==> config.mk <==
export PLATFORM = ihp-sg13g2
export DESIGN_NAME = divider_flat
export DESIGN_NICKNAME = d
export VERILOG_FILES = /design/src/rtl/divider_if.sv /design/src/rtl/divider.sv /design/src/flat_wrapper.sv
export SDC_FILE = /design/constraint.sdc
export NUM_CORES = 1
export LEC_CHECK = 0
export ABC_CLOCK_PERIOD_IN_PS = 8500
export BUFFER_PORTS_ARGS = -buffer_cell sg13g2_buf_1
export CAP_MARGIN = 20
export CORE_MARGIN = 17
export CORE_UTILIZATION = 29
export CTS_BUF_LIST = sg13g2_buf_8 sg13g2_buf_16
export DETAILED_ROUTE_END_ITERATION = 7
export GPL_TIMING_DRIVEN = 0
export PLACE_DENSITY = 0.55
export SLEW_MARGIN = 30
export SYNTH_ARGS = -nofsm -noshare
export SYNTH_HDL_FRONTEND = slang
export SYNTH_SLANG_ARGS = --single-unit
export TNS_END_PERCENT = 1
==> constraint.sdc <==
create_clock -name clk -period 8.5 [get_ports clk]
set_input_delay 1.7 -clock clk [delete_from_list [all_inputs] [get_ports clk]]
set_output_delay 1.7 -clock clk [all_outputs]
set_load 0.02 [all_outputs]
==> src/rtl/divider_if.sv <==
// Handshake and operand/result bundle shared by the divider and its requester.
interface divider_if #(
    parameter int WIDTH = 32
);
    logic             start;
    logic             is_signed;
    logic [WIDTH-1:0] dividend;
    logic [WIDTH-1:0] divisor;
    logic             ready;
    logic             done;
    logic [WIDTH-1:0] quotient;
    logic [WIDTH-1:0] remainder;
    logic             div_by_zero;

    // Requester side: issues operands, observes status and results.
    modport master (
        output start, is_signed, dividend, divisor,
        input  ready, done, quotient, remainder, div_by_zero
    );

    // Divider side: consumes operands, produces status and results.
    modport slave (
        input  start, is_signed, dividend, divisor,
        output ready, done, quotient, remainder, div_by_zero
    );
endinterface

==> src/rtl/divider.sv <==
// Sequential restoring divider for MIPS DIV/DIVU.
// Works on magnitudes one quotient bit per cycle, then applies the result signs
// in a final fix-up cycle. Divide-by-zero skips the iterations entirely.
module divider #(
    parameter int WIDTH = 32
) (
    input  logic     clk,
    input  logic     reset,
    divider_if.slave bus
);
    localparam int CW = $clog2(WIDTH + 1);
    localparam logic [CW-1:0]    CNT_INIT = CW'(WIDTH);
    localparam logic [CW-1:0]    CNT_ONE  = {{(CW-1){1'b0}}, 1'b1};
    localparam logic [WIDTH-1:0] ONE_W    = {{(WIDTH-1){1'b0}}, 1'b1};
    localparam logic [WIDTH-1:0] ZERO_W   = {WIDTH{1'b0}};
    localparam logic [WIDTH-1:0] ONES_W   = {WIDTH{1'b1}};

    typedef enum logic [1:0] {
        S_IDLE = 2'd0,
        S_RUN  = 2'd1,
        S_FIX  = 2'd2
    } state_e;

    state_e           state_q;
    logic [CW-1:0]    count_q;
    logic [WIDTH-1:0] rem_q;       // partial remainder (magnitude)
    logic [WIDTH-1:0] quo_q;       // dividend bits shifting out, quotient bits shifting in
    logic [WIDTH-1:0] div_q;       // divisor magnitude
    logic             sign_q_q;    // negate quotient at fix-up
    logic             sign_r_q;    // negate remainder at fix-up
    logic             dz_q;        // current operation has a zero divisor
    logic             ready_q;
    logic             done_q;
    logic [WIDTH-1:0] quotient_q;
    logic [WIDTH-1:0] remainder_q;
    logic             div_by_zero_q;

    logic [WIDTH:0]   shifted_s;
    logic             fits_s;
    logic [WIDTH-1:0] trial_s;
    logic [WIDTH-1:0] rem_d;
    logic [WIDTH-1:0] quo_d;

    // Two's complement negate when requested.
    function automatic logic [WIDTH-1:0] cond_neg(input logic [WIDTH-1:0] v, input logic neg);
        if (neg) begin
            return (~v) + ONE_W;
        end else begin
            return v;
        end
    endfunction

    // Magnitude of an operand: negated only for signed operations with the MSB set.
    function automatic logic [WIDTH-1:0] magnitude(input logic [WIDTH-1:0] v, input logic is_signed);
        return cond_neg(v, is_signed & v[WIDTH-1]);
    endfunction

    // One restoring step: shift in the next dividend bit and subtract if the divisor fits.
    always_comb begin
        shifted_s = {rem_q, quo_q[WIDTH-1]};
        fits_s    = (shifted_s >= {1'b0, div_q});
        // When the divisor fits, the true difference is below 2^WIDTH, so the low bits suffice.
        trial_s   = shifted_s[WIDTH-1:0] - div_q;
        if (fits_s) begin
            rem_d = trial_s;
            quo_d = {quo_q[WIDTH-2:0], 1'b1};
        end else begin
            rem_d = shifted_s[WIDTH-1:0];
            quo_d = {quo_q[WIDTH-2:0], 1'b0};
        end
    end

    // Control FSM with datapath and registered outputs.
    always_ff @(posedge clk) begin
        if (reset) begin
            state_q       <= S_IDLE;
            count_q       <= {CW{1'b0}};
            rem_q         <= ZERO_W;
            quo_q         <= ZERO_W;
            div_q         <= ZERO_W;
            sign_q_q      <= 1'b0;
            sign_r_q      <= 1'b0;
            dz_q          <= 1'b0;
            ready_q       <= 1'b1;
            done_q        <= 1'b0;
            quotient_q    <= ZERO_W;
            remainder_q   <= ZERO_W;
            div_by_zero_q <= 1'b0;
        end else begin
            case (state_q)
                S_IDLE: begin
                    done_q <= 1'b0;
                    if (bus.start) begin
                        sign_q_q <= bus.is_signed & (bus.dividend[WIDTH-1] ^ bus.divisor[WIDTH-1]);
                        sign_r_q <= bus.is_signed & bus.dividend[WIDTH-1];
                        rem_q    <= ZERO_W;
                        count_q  <= CNT_INIT;
                        ready_q  <= 1'b0;
                        if (bus.divisor == ZERO_W) begin
                            // Keep the raw dividend; it becomes the remainder unchanged.
                            dz_q    <= 1'b1;
                            quo_q   <= bus.dividend;
                            div_q   <= ZERO_W;
                            state_q <= S_FIX;
                        end else begin
                            dz_q    <= 1'b0;
                            quo_q   <= magnitude(bus.dividend, bus.is_signed);
                            div_q   <= magnitude(bus.divisor, bus.is_signed);
                            state_q <= S_RUN;
                        end
                    end else begin
                        ready_q <= 1'b1;
                        state_q <= S_IDLE;
                    end
                end
                S_RUN: begin
                    rem_q   <= rem_d;
                    quo_q   <= quo_d;
                    count_q <= count_q - CNT_ONE;
                    if (count_q == CNT_ONE) begin
                        state_q <= S_FIX;
                    end else begin
                        state_q <= S_RUN;
                    end
                end
                S_FIX: begin
                    if (dz_q) begin
                        quotient_q    <= ONES_W;
                        remainder_q   <= quo_q;
                        div_by_zero_q <= 1'b1;
                    end else begin
                        quotient_q    <= cond_neg(quo_q, sign_q_q);
                        remainder_q   <= cond_neg(rem_q, sign_r_q);
                        div_by_zero_q <= 1'b0;
                    end
                    done_q  <= 1'b1;
                    ready_q <= 1'b1;
                    state_q <= S_IDLE;
                end
                default: begin
                    done_q  <= 1'b0;
                    ready_q <= 1'b1;
                    state_q <= S_IDLE;
                end
            endcase
        end
    end

    assign bus.ready       = ready_q;
    assign bus.done        = done_q;
    assign bus.quotient    = quotient_q;
    assign bus.remainder   = remainder_q;
    assign bus.div_by_zero = div_by_zero_q;
endmodule

==> src/flat_wrapper.sv <==
// flat-port wrapper written by rule: the top's interface ports become plain ports
module divider_flat 
#(
    parameter int WIDTH = 32
)
  (clk, reset, bus_start, bus_is_signed, bus_dividend, bus_divisor, bus_ready, bus_done, bus_quotient, bus_remainder, bus_div_by_zero);
  divider_if #(.WIDTH(WIDTH)) bus_i ();
  input  logic clk;
  input  logic reset;
  input wire logic [$bits(bus_i.start)-1:0] bus_start;
  input wire logic [$bits(bus_i.is_signed)-1:0] bus_is_signed;
  input wire logic [$bits(bus_i.dividend)-1:0] bus_dividend;
  input wire logic [$bits(bus_i.divisor)-1:0] bus_divisor;
  output wire logic [$bits(bus_i.ready)-1:0] bus_ready;
  output wire logic [$bits(bus_i.done)-1:0] bus_done;
  output wire logic [$bits(bus_i.quotient)-1:0] bus_quotient;
  output wire logic [$bits(bus_i.remainder)-1:0] bus_remainder;
  output wire logic [$bits(bus_i.div_by_zero)-1:0] bus_div_by_zero;
  assign bus_i.start = bus_start;
  assign bus_i.is_signed = bus_is_signed;
  assign bus_i.dividend = bus_dividend;
  assign bus_i.divisor = bus_divisor;
  assign bus_ready = bus_i.ready;
  assign bus_done = bus_i.done;
  assign bus_quotient = bus_i.quotient;
  assign bus_remainder = bus_i.remainder;
  assign bus_div_by_zero = bus_i.div_by_zero;
  divider #(.WIDTH(WIDTH)) u_core (.clk(clk), .reset(reset), .bus(bus_i));
endmodule
==> results of run 1 <==
## per-stage QoR
| step | hold slack (ns) | instance area [sq um] |
|---|---|---|
| 5_1_grt | 0.310 | 25900 |
| 4_1_cts | 0.297 | 25900 |
| 2_1_floorplan | 0.273 | 22700 |
| 3_3_place_gp | 0.289 | 23700 |
| 3_5_place_dp | 0.289 | 24300 |
| 6_report | 0.292 | 25900 |
## layer usage
layer   vias up  global-route usage  share of wire
Metal5        -                   0        0.00023
Metal4        2           0.0000905          0.022
Metal3      215               0.134           0.46
Metal2     5194               0.190           0.51
Metal1     6035                   -              -
## path summary, 6_finish.rpt
| path | start | endpoint | cells past startpoint | slack (ns) |
|---|---|---|---|---|
| hold reg to reg | u_core.bus.remainder[11] | u_core.bus.remainder[11] | 2 | 0.29 |
| setup / recovery | bus_divisor[0] | u_core.quo_q[12] | 19 | 3.81 |
| setup reg to reg | u_core.quo_q[31] | u_core.rem_q[0] | 16 | 5.45 |
| hold / removal | u_core.bus.remainder[11] | u_core.bus.remainder[11] | 2 | 0.29 |
## flip-flops by register name, summed over array words and instances (netlist names)
register	count
u_core.bus.quotient	32
u_core.bus.remainder	32
u_core.div_q	32
u_core.quo_q	32
u_core.rem_q	32
u_core.count_q	6
u_core.state_q	2
u_core.bus.div_by_zero	1
u_core.bus.done	1
u_core.bus.ready	1
u_core.dz_q	1
u_core.sign_q_q	1
u_core.sign_r_q	1
## critical path, cell delays in order
cell and delay [ns]:
sg13g2_buf_1 0.12, sg13g2_or4_1 0.31, sg13g2_nor4_2 0.19, sg13g2_nand4_1 0.26, sg13g2_nor4_2 0.26, sg13g2_nand4_1 0.24
sg13g2_or3_1 0.18, sg13g2_buf_4 0.09, sg13g2_or2_1 0.11, sg13g2_buf_4 0.09, sg13g2_nor3_2 0.20, sg13g2_or2_1 0.15
sg13g2_buf_8 0.08, sg13g2_buf_1 0.21, sg13g2_buf_8 0.14, sg13g2_buf_1 0.21, sg13g2_nor2_1 0.10, sg13g2_xnor2_1 0.14
sg13g2_a221oi_1 0.15
## cell type report
cell class                      instances  share of cell area
Timing Repair Buffer                  215              0.0603
Clock inverter                         14             0.00294
Multi-Input combinational cell       1170               0.445
Buffer                                133              0.0395
Tie cell                              174              0.0488
Sequential cell                       174               0.329
Clock buffer                           49              0.0581
Inverter                               78              0.0164
## power by group through the flow
stage | Sequential, mW | Clock [mW] | Combinational, mW
global route | 1.18 | 0.903 | 0.270
global placement | 1.19 | 0 | 0.224
detailed placement | 1.19 | 0 | 0.237
floorplan | 1.18 | 0 | 0.162
CTS | 1.18 | 0.864 | 0.239
finish | 1.18 | 0.859 | 0.240
## cells by family after synthesis
logic type,Yosys count,synth area share
AO/OA/AOI/OAI,376,0.171
XOR/XNOR,191,0.129
buffers and inverters,211,0.0673
flip-flops,174,0.397
multiplexers,3,0.00253
other,1,0.000338
AND/OR/NAND/NOR,600,0.233
## layout by cell type (no fill, tap or decap), drive strengths merged, types with 53 or more instances in the layout
cell,synthesis,routed
nor3,53,53
inv,78,92
a21oi,126,126
nand2,205,205
dfrbpq,174,174
o21ai,193,193
xnor2,137,137
tiehi,1,174
nor2,167,167
buf,133,397
xor2,54,54
==> load_flow_metrics.sql, run 1 <==
INSERT INTO impl_metrics (metric_group, metric, value, unit) VALUES
('status', 'outcome', 'complete, but fails checks', ''),
('status', 'failed_checks', 'fanout limit', ''),
('drt', 'drt_pre_antenna_iters', '6', ''),
('sta', 'setup_viol', '0', ''),
('finish', 'areaGrowthSynthToFinish', '20.5', '%'),
('pwr', 'power.switching', '467', 'uW'),
('sta', 'achievable-frequency', '0.213', 'GHz'),
('global_routing', 'grt_start_max_net_pins', '17', ''),
('synthesis', 'yosysTopAreaCellShare', '0.397', ''),
('sta', 'min_period_over_period', '0.552', ''),
('drt', 'drtAntennaViolNets', '0', ''),
('synthesis', 'yosys-top-cells-count', '205 x sg13g2_nand2_1, 193 x sg13g2_o21ai_1, 174 x sg13g2_dfrbpq_1', ''),
('pwr', 'totalPowerFinal', '2.28', 'mW'),
('finish', 'final_nets', '2063', ''),
('drt', 'drt-vias-per-instance', '5.70', ''),
('clock_tree', 'h-tree-depth', '5', ''),
('sta', 'worst-slew-pin-transition', '0.384', 'ns'),
('pwr', 'reported_leakage_power', '3010', 'nW'),
('finish', 'area.sequential', '8520', 'sq um'),
('drt', 'vias', '11400', ''),
('die', 'placement_rows', '71', ''),
('clock_tree', 'worst_skew_late_latency', '0.39', 'ns'),
('synthesis', 'synth_ff_type', 'sg13g2_dfrbpq_1', ''),
('global_routing', 'grt_pass1_vias', '11800', ''),
('run', 'drv.max_cap_violation_count', '0', ''),
('finish', 'drive_gt1_frac', '0.0314', ''),
('sta', 'period_needed', '4.69', 'ns'),
('worst_setup_path', 'setup.worst_path.class', 'primary input to flip-flop', ''),
('hold_path', 'hp-class', 'flip-flop to flip-flop', ''),
('drt', 'detail_route.wl_per_cell', '28.4', 'um'),
('pwr', 'worst_ir_drop_vdd', '0.00391', 'V'),
('pwr', 'power.clock.fraction', '0.377', ''),
('finish', 'n_antenna_cell', '0', ''),
('finish', 'final_core_utilization', '0.355', ''),
('clock_tree', 'clock_tree.root_cell', 'sg13g2_buf_8', ''),
('clock_tree', 'post-cts-setup-buffers', '0', ''),
('pwr', 'internal_power', '1.81', 'mW'),
('pwr', 'seq_power_share', '0.517', ''),
('pwr', 'comb_power_share', '0.105', ''),
('worst_setup_path', 'required', '8.74', 'ns'),
('die', 'fp.dieH', '306', 'um'),
('synthesis', 'synth_most_common_cell', 'sg13g2_nand2_1', ''),
('sta', 'hold_violations', '0', ''),
('synthesis', 'syn_avg_cell_area', '13.8', 'sq um'),
('finish', 'final_cell_count_without_fillers', '2007', ''),
('synthesis', 'mappedNetlistArea', '21500', 'sq um'),
('die', 'ioPinCount', '135', ''),
('finish', 'multiInputGateArea', '11500', 'sq um'),
('sta', 'finClkSkew', '0.0191', 'ns'),
('place', 'post_place_setup_slack', '3.41', 'ns'),
('sta', 'max_slew_violation_count', '0', ''),
('synthesis', 'synth-seq-area-share', '0.397', ''),
('drt', 'route.layer.metal2.wl', '29300', 'um'),
('die', 'fp.dieW', '306', 'um'),
('place', 'placedCellCount', '1944', ''),
('die', 'core_region_area', '72900', 'sq um'),
('worst_setup_path', 'critPathMaxFanout', '8', ''),
('synthesis', 'synth_cells', '1556', ''),
('finish', 'filler_cell_count', '4885', ''),
('worst_setup_path', 'critical_path.startpoint_type', 'primary input', ''),
('global_routing', 'antenna_found_initial', '0', ''),
('sta', 'max_slew_margin', '0.847', ''),
('pwr', 'powerDensity', '87.9', 'nW/um^2'),
('clock_tree', 'clock_sinks', '174', ''),
('drt', 'metal3RoutedLength', '26400', 'um'),
('clock_tree', 'tritoncts', 'built', ''),
('synthesis', 'synth.largest_area_cell', 'sg13g2_dfrbpq_1', ''),
('synthesis', 'synth-warning-count', '1', ''),
('place', 'place_congestion', '0.500', ''),
('sta', 'drv_fanout', '1', ''),
('synthesis', 'library_cells_used_by_synthesis', '32', '');
(Power assumes the default switching activity.)
==> run 2: changes to the inputs <==
Settings changed: ABC_AREA set to 1, ABC_CLOCK_PERIOD_IN_PS 8500 to 4800.
Clock period 8.5 ns to 4.8 ns, I/O delays scaled along.
==> run 2 against run 1 <==
Effect of this change: the flow still finishes with violations (fanout limit); sequential cell count unchanged; critical path depth grew 17; global-route usage up 0.20 points; count of clock-buffer cells in the layout stayed put; die area is 0.82% lower; cell count is 2.0% higher; design area decreased by 0.76%; non-clock buffer count decreased by 31; clock power is 78% higher; routed wire length rose by 1.7%; synthesized cell count grew 2.6%; largest power group unchanged; highest routed layer unchanged.
==> load_flow_metrics.sql, run 2 <==
INSERT INTO impl_metrics (metric_group, metric, value, unit) VALUES
('status', 'outcome', 'complete, but fails checks', ''),
('status', 'failed_checks', 'fanout limit', ''),
('pwr', 'comb_power_share', '0.193', ''),
('synthesis', 'synth-seq-cells', '174', ''),
('pwr', 'seq_power_share', '0.473', ''),
('hold_path', 'worst_hold_endpoint', 'u_core.bus.remainder[6]', ''),
('sta', 'min_period_over_period', '0.868', ''),
('finish', 'drive_gt1_frac', '0.0733', ''),
('global_routing', 'grt_start_max_net_pins', '17', ''),
('sta', 'worst-slew-pin-transition', '0.397', 'ns'),
('die', 'placement_rows', '71', ''),
('clock_tree', 'tritoncts', 'built', ''),
('run', 'drv.max_cap_violation_count', '0', ''),
('worst_setup_path', 'crit_path_end_kind', 'flip-flop', ''),
('synthesis', 'synth-warning-count', '1', ''),
('sta', 'achievable-frequency', '0.240', 'GHz'),
('global_routing', 'grt_pass1_vias', '11700', ''),
('drt', 'total_wirelength_of_the_detailed_routed_design', '57900', 'um'),
('pwr', 'power.clock.fraction', '0.334', ''),
('finish', 'filler_cell_count', '4912', ''),
('synthesis', 'yosysTopAreaCellShare', '0.400', ''),
('clock_tree', 'worst_skew_late_latency', '0.38', 'ns'),
('drt', 'drt_pre_antenna_iters', '5', ''),
('finish', 'n_antenna_cell', '0', ''),
('worst_setup_path', 'critical_path.startpoint_type', 'primary input', ''),
('worst_setup_path', 'required', '5.05', 'ns'),
('worst_setup_path', 'worst_ep_arrival_time', '4.42', 'ns'),
('place', 'place_congestion', '0.484', ''),
('place', 'detailed_place_hpwl', '48300', 'um'),
('sta', 'max_slew_margin', '0.842', ''),
('drt', 'drt_iter0_markers', '621', ''),
('synthesis', 'library_cells_used_by_synthesis', '33', ''),
('synthesis', 'yosys-top-cells-count', '258 x sg13g2_a21oi_1, 254 x sg13g2_nand2_1, 186 x sg13g2_nor2_1', ''),
('synthesis', 'synth_ff_type', 'sg13g2_dfrbpq_1', ''),
('drt', 'detail_route.wl_per_cell', '28.3', 'um'),
('worst_setup_path', 'worstReg2RegEnd', 'u_core.bus.remainder[31]', ''),
('finish', 'layout_commonest_cell', 'sg13g2_buf_1', ''),
('hold_path', 'hp-class', 'flip-flop to flip-flop', ''),
('hold_path', 'worstHoldStart', 'u_core.bus.remainder[6]', ''),
('pwr', 'power.switching', '1.15', 'mW'),
('clock_tree', 'h-tree-depth', '5', ''),
('worst_setup_path', 'r2r_setup_slk', '1.29', 'ns'),
('die', 'die-area', '93000', 'sq um'),
('die', 'taps', '0', ''),
('drt', 'metal4_length', '1680', 'um'),
('drt', 'drt_drc_violations_left', '0', ''),
('synthesis', 'syn_avg_cell_area', '13.3', 'sq um'),
('worst_setup_path', 'critPathSlowestCell', 'sg13g2_or3_1', ''),
('global_routing', 'grt_first_pass_wirelength', '86100', 'um'),
('synthesis', 'synth_most_common_cell', 'sg13g2_a21oi_1', ''),
('die', 'effective_utilization_at_floorplan', '0.294', ''),
('global_routing', 'antenna_found_initial', '0', ''),
('drt', 'drt-vias-per-instance', '5.63', ''),
('pwr', 'internal_power', '3.42', 'mW'),
('sta', 'hold_violations', '0', ''),
('sta', 'rsz0062_at_grt', 'false', ''),
('worst_setup_path', 'setup.worst_path.class', 'primary input to flip-flop', ''),
('worst_setup_path', 'critPathMaxFanout', '8', ''),
('hold_path', 'worst_hold_path.num_cells', '2', ''),
('clock_tree', 'hold_buffers', '0', ''),
('pwr', 'netSwitchingFraction', '0.251', ''),
('sta', 'final_critical_path_setup_slack', '0.631', 'ns'),
('synthesis', 'mappedNetlistArea', '21300', 'sq um'),
('pwr', 'reported_leakage_power', '3010', 'nW'),
('place', 'io_buffers', '134', ''),
('synthesis', 'synth-seq-area-share', '0.400', ''),
('worst_setup_path', 'rr_startpoint', 'u_core.rem_q[1]', ''),
('clock_tree', 'cts-buffers-inserted', '49', ''),
('sta', 'finClkSkew', '0.0115', 'ns'),
('global_routing', 'globalRoute.totalOverflow', '0', ''),
('finish', 'areaGrowthSynthToFinish', '20.6', '%'),
('clock_tree', 'clk_pin_slew', '0.03', 'ns'),
('global_routing', 'overall_global_routing_usage', '0.0817', ''),
('die', 'core_region_area', '72500', 'sq um'),
('clock_tree', 'post-cts-setup-buffers', '0', ''),
('clock_tree', 'clock_tree.root_cell', 'sg13g2_buf_8', ''),
('synthesis', 'synth_cells', '1596', ''),
('finish', 'final_nets', '2103', ''),
('worst_setup_path', 'ff2ff_path_depth', '32', ''),
('finish', 'layout_common_cells', '289 x sg13g2_buf_1, 258 x sg13g2_a21oi_1, 254 x sg13g2_nand2_1', ''),
('sta', 'setup_viol', '0', ''),
('place', 'placedCellCount', '1984', ''),
('pwr', 'worst_ir_drop_vdd', '0.00390', 'V'),
('drt', 'metal3RoutedLength', '26200', 'um'),
('worst_setup_path', 'cp_slowest_stage_delay', '0.19', 'ns'),
('drt', 'route.layer.metal2.wl', '30000', 'um'),
('sta', 'period_needed', '4.17', 'ns'),
('sta', 'setup-tns-final', '0', 'ns'),
('clock_tree', 'clock_sinks', '174', ''),
('die', 'ioPinCount', '135', ''),
('pwr', 'totalPowerFinal', '4.57', 'mW'),
('pwr', 'powerDensity', '178', 'nW/um^2'),
('sta', 'max_slew_violation_count', '0', ''),
('clock_tree', 'ctsLongestPathBuffers', '3', ''),
('place', 'post_place_setup_slack', '0.235', 'ns'),
('worst_setup_path', 'cp_common_cell', 'sg13g2_nor2_2', ''),
('finish', 'final_cell_count_without_fillers', '2047', ''),
('finish', 'final_core_utilization', '0.354', ''),
('clock_tree', 'cts_repair_resize_count', '0', ''),
('sta', 'drv_fanout', '1', ''),
('synthesis', 'yosys-top-cells-area', 'sg13g2_dfrbpq_1 40%, sg13g2_a21oi_1 11%, sg13g2_nand2_1 8.7%, sg13g2_o21ai_1 7.1%, sg13g2_nor2_1 6.3%', ''),
('die', 'fp.dieW', '305', 'um'),
('synthesis', 'synth.largest_area_cell', 'sg13g2_dfrbpq_1', ''),
('drt', 'vias', '11500', ''),
('drt', 'drtAntennaViolNets', '0', ''),
('die', 'fp.dieH', '305', 'um');
## run 2: cell type report
| cell class | count | area, sq um | area share |
|---|---|---|---|
| inverter | 141 | 797 | 0.0310 |
| clock buffer | 49 | 1500 | 0.0585 |
| sequential | 174 | 8520 | 0.332 |
| tie | 174 | 1260 | 0.0492 |
| clock inverter | 14 | 76.2 | 0.00297 |
| multi-input combinational | 1178 | 10800 | 0.422 |
| buffer | 102 | 1130 | 0.0439 |
| timing repair buffer | 215 | 1560 | 0.0607 |
## run 2: cells by family (layout without fill, tap and decap cells)
family	Yosys count	count (layout)	share of synthesized area
AO/OA/AOI/OAI	458	458	0.202
buffers and inverters	243	521	0.0904
AND/OR/NAND/NOR	608	608	0.230
XOR/XNOR	112	112	0.0763
flip-flops	174	174	0.400
other	1	174	0.000341
## run 2: worst max-delay path by stage
stage / start / endpoint / slack, ns / cells after the start
5_1_grt: bus_divisor[0] / u_core.quo_q[9] / 0.26 / 36
4_1_cts: bus_divisor[0] / u_core.quo_q[2] / 0.64 / 36
2_1_floorplan: bus_divisor[3] / u_core.quo_q[26] / 1.25 / 33
6_report: bus_divisor[0] / u_core.quo_q[2] / 0.63 / 36
3_5_place_dp: bus_divisor[0] / u_core.quo_q[3] / 0.23 / 36
3_3_place_gp: bus_divisor[0] / u_core.quo_q[19] / 0.56 / 32
## run 2: through the flow
stage          instance area, sq um  hold WS (ns)
2_1_floorplan                 22600         0.283
3_3_place_gp                  23500         0.289
3_5_place_dp                  24100         0.296
4_1_cts                       25700         0.305
5_1_grt                       25700         0.319
6_report                      25700         0.299
## run 2: critical path, delay by kind of cell
family,cells,cell delay (ns)
AO/OA/AOI/OAI,4,0.31
AND/OR/NAND/NOR,25,2.38
buffers and inverters,7,0.77
## run 2: layer usage
layer   up-vias  part of all wire  GRT usage
Metal5        -            0.0014  0.0000734
Metal4        9             0.029    0.00205
Metal3      254              0.45      0.135
Metal2     5186              0.52      0.196
Metal1     6084                 -          -
## run 2: power by group through the flow
stage	Combinational [mW]	Sequential (mW)	Clock, mW
global placement	0.832	2.18	0
global route	0.992	2.17	1.61
floorplan	0.635	2.16	0
detailed placement	0.874	2.18	0
CTS	0.878	2.16	1.54
finish	0.883	2.16	1.53
==> run 3: changes to the inputs <==
Settings changed: CORE_UTILIZATION 29 to 26, PLACE_DENSITY 0.55 to 0.51.
==> run 3 against run 2 <==
Effect of this change: the flow still finishes with violations (fanout limit); combinational power is essentially flat; worst hold slack lost 0.0050 ns; critical path depth is the same; worst setup slack lost 0.14 ns; sequential cell count is the same; count of clock-buffer cells in the layout is the same; clock skew shrank 0.0048 ns; clock power grew 37%; global-route usage shrank 0.70 points; highest routed layer unchanged.
==> load_flow_metrics.sql, run 3 (synthesis gave the netlist of run 2 again) <==
INSERT INTO impl_metrics (metric_group, metric, value, unit) VALUES
('status', 'outcome', 'complete, but fails checks', ''),
('status', 'failed_checks', 'fanout limit', ''),
('place', 'io_buffers', '134', ''),
('drt', 'detail_route.wl_per_cell', '28.8', 'um'),
('clock_tree', 'worst_skew_late_latency', '0.30', 'ns'),
('worst_setup_path', 'crit_path_end_kind', 'flip-flop', ''),
('run', 'drv.max_cap_violation_count', '0', ''),
('pwr', 'comb_power_share', '0.172', ''),
('pwr', 'netSwitchingFraction', '0.238', ''),
('finish', 'n_antenna_cell', '0', ''),
('clock_tree', 'tritoncts', 'built', ''),
('pwr', 'power.clock.fraction', '0.407', ''),
('clock_tree', 'post-cts-setup-buffers', '0', ''),
('die', 'fp.dieW', '320', 'um'),
('worst_setup_path', 'worst_ep_arrival_time', '4.48', 'ns'),
('worst_setup_path', 'worstSetupEndpoint', 'u_core.quo_q[2]', ''),
('pwr', 'internal_power', '3.91', 'mW'),
('drt', 'drtAntennaViolNets', '0', ''),
('sta', 'finClkSkew', '0.00664', 'ns'),
('pwr', 'power.switching', '1.22', 'mW'),
('pwr', 'reported_leakage_power', '3520', 'nW'),
('clock_tree', 'cts_repair_resize_count', '0', ''),
('finish', 'filler_cell_count', '5485', ''),
('finish', 'drive_gt1_frac', '0.0733', ''),
('global_routing', 'grt_start_max_net_pins', '17', ''),
('pwr', 'worst_ir_drop_vdd', '0.00693', 'V'),
('sta', 'setup_viol', '0', ''),
('drt', 'drt_pre_antenna_iters', '4', ''),
('die', 'placement_rows', '75', ''),
('worst_setup_path', 'setup.worst_path.start', 'bus_divisor[0]', ''),
('finish', 'final_nets', '2103', ''),
('global_routing', 'antenna_found_initial', '0', ''),
('hold_path', 'worst_hold_path.num_cells', '2', ''),
('drt', 'drt_drc_violations_left', '0', ''),
('global_routing', 'grt_first_pass_wirelength', '86200', 'um'),
('place', 'place_congestion', '0.483', ''),
('clock_tree', 'clock_sinks', '174', ''),
('drt', 'drt-vias-per-instance', '5.59', ''),
('drt', 'total_wirelength_of_the_detailed_routed_design', '59000', 'um'),
('sta', 'worst-slew-pin-transition', '0.423', 'ns'),
('worst_setup_path', 'worstReg2RegEnd', 'u_core.bus.remainder[31]', ''),
('sta', 'drv_fanout', '1', ''),
('finish', 'area.sequential', '8520', 'sq um'),
('clock_tree', 'clk_pin_slew', '0.02', 'ns'),
('worst_setup_path', 'cp_common_cell', 'sg13g2_nor2_2', ''),
('place', 'postPlaceCellArea', '24100', 'sq um'),
('pwr', 'powerDensity', '195', 'nW/um^2'),
('sta', 'rsz0062_at_grt', 'false', ''),
('finish', 'layout_commonest_cell', 'sg13g2_buf_1', ''),
('clock_tree', 'hold_buffers', '0', ''),
('sta', 'setup-tns-final', '0', 'ns'),
('sta', 'min_period_over_period', '0.898', ''),
('clock_tree', 'h-tree-depth', '5', ''),
('worst_setup_path', 'required', '4.97', 'ns'),
('worst_setup_path', 'critPathMaxFanout', '8', ''),
('worst_setup_path', 'cp_slowest_stage_delay', '0.20', 'ns'),
('finish', 'final_core_utilization', '0.326', ''),
('sta', 'achievable-frequency', '0.232', 'GHz'),
('place', 'detailed_place_hpwl', '49600', 'um'),
('die', 'die-area', '103000', 'sq um'),
('drt', 'vias', '11500', ''),
('global_routing', 'globalRoute.totalOverflow', '0', ''),
('global_routing', 'overall_global_routing_usage', '0.0747', ''),
('clock_tree', 'cts-buffers-inserted', '49', ''),
('sta', 'hold_violations', '0', ''),
('sta', 'period_needed', '4.31', 'ns'),
('die', 'effective_utilization_at_floorplan', '0.263', ''),
('die', 'ioPinCount', '135', ''),
('die', 'taps', '0', ''),
('finish', 'areaGrowthSynthToFinish', '24.0', '%'),
('drt', 'drt_iter0_markers', '558', ''),
('sta', 'max_slew_margin', '0.831', ''),
('clock_tree', 'clock_tree.root_cell', 'sg13g2_buf_16', ''),
('die', 'core_region_area', '81000', 'sq um'),
('finish', 'multiInputGateArea', '10800', 'sq um'),
('finish', 'final_cell_area', '26400', 'sq um'),
('worst_setup_path', 'critical_path.startpoint_type', 'primary input', ''),
('pwr', 'seq_power_share', '0.422', ''),
('worst_setup_path', 'ff2ff_path_depth', '32', ''),
('worst_setup_path', 'setup.worst_path.class', 'primary input to flip-flop', ''),
('die', 'fp.dieH', '320', 'um'),
('global_routing', 'grt_pass1_vias', '11400', ''),
('worst_setup_path', 'r2r_setup_slk', '1.32', 'ns'),
('sta', 'max_slew_violation_count', '0', ''),
('clock_tree', 'ctsLongestPathBuffers', '3', ''),
('finish', 'layout_common_cells', '289 x sg13g2_buf_1, 258 x sg13g2_a21oi_1, 254 x sg13g2_nand2_1', ''),
('worst_setup_path', 'critPathSlowestCell', 'sg13g2_or3_1', ''),
('hold_path', 'hp-class', 'flip-flop to flip-flop', ''),
('worst_setup_path', 'rr_startpoint', 'u_core.rem_q[1]', '');
## run 3: per-stage QoR
stage,setup WS [ns],total power [mW],instances,hold slack [ns]
final,0.491,5.14,2047,0.294
after global routing,0.0946,5.35,2047,0.314
after CTS,0.497,5.16,2045,0.297
after detailed placement,0.166,3.06,1982,0.290
after global placement,0.540,3.02,1903,0.290
after floorplan,1.25,2.80,1769,0.283
## run 3: metal layers
metal | up-vias | share of wire | global-route usage | wire length, um
Metal1 | 6070 | - | - | -
Metal2 | 5167 | 0.52 | 0.179 | 30800
Metal3 | 210 | 0.45 | 0.123 | 26800
Metal4 | 3 | 0.023 | 0.00179 | 1360
Metal5 | - | 0.00039 | 0 | 23
## run 3: worst max-delay path: cells and delay by family
kind	cells	cell delay [ns]
and+or+nand+nor	25	2.41
buffers and inverters	7	0.76
AOI/OAI and AO/OA	4	0.32
## run 3: power by group through the flow
stage / Sequential (mW) / Combinational (mW) / Clock (mW)
after floorplan: 2.16 / 0.635 / 0
after global placement: 2.18 / 0.839 / 0
after detailed placement: 2.18 / 0.878 / 0
after CTS: 2.17 / 0.883 / 2.11
after global routing: 2.18 / 0.992 / 2.18
final: 2.17 / 0.882 / 2.09
## run 3: how the worst min path moves through the flow
| stage | startpoint | endpoint |
|---|---|---|
| floorplan | u_core.count_q[4] | u_core.count_q[4] |
| global placement | u_core.bus.remainder[31] | u_core.bus.remainder[31] |
| detailed placement | u_core.bus.remainder[31] | u_core.bus.remainder[31] |
| CTS | u_core.bus.remainder[31] | u_core.bus.remainder[31] |
| global route | u_core.bus.remainder[31] | u_core.bus.remainder[31] |
| finish | u_core.bus.remainder[31] | u_core.bus.remainder[31] |
## run 3: area by class of cell
| cell class | count | share of cell area |
|---|---|---|
| Sequential cell | 174 | 0.323 |
| Inverter | 141 | 0.0302 |
| Clock buffer | 49 | 0.0842 |
| Multi-Input combinational cell | 1178 | 0.410 |
| Tie cell | 174 | 0.0478 |
| Buffer | 102 | 0.0427 |
| Clock inverter | 14 | 0.00289 |
| Timing Repair Buffer | 215 | 0.0591 |
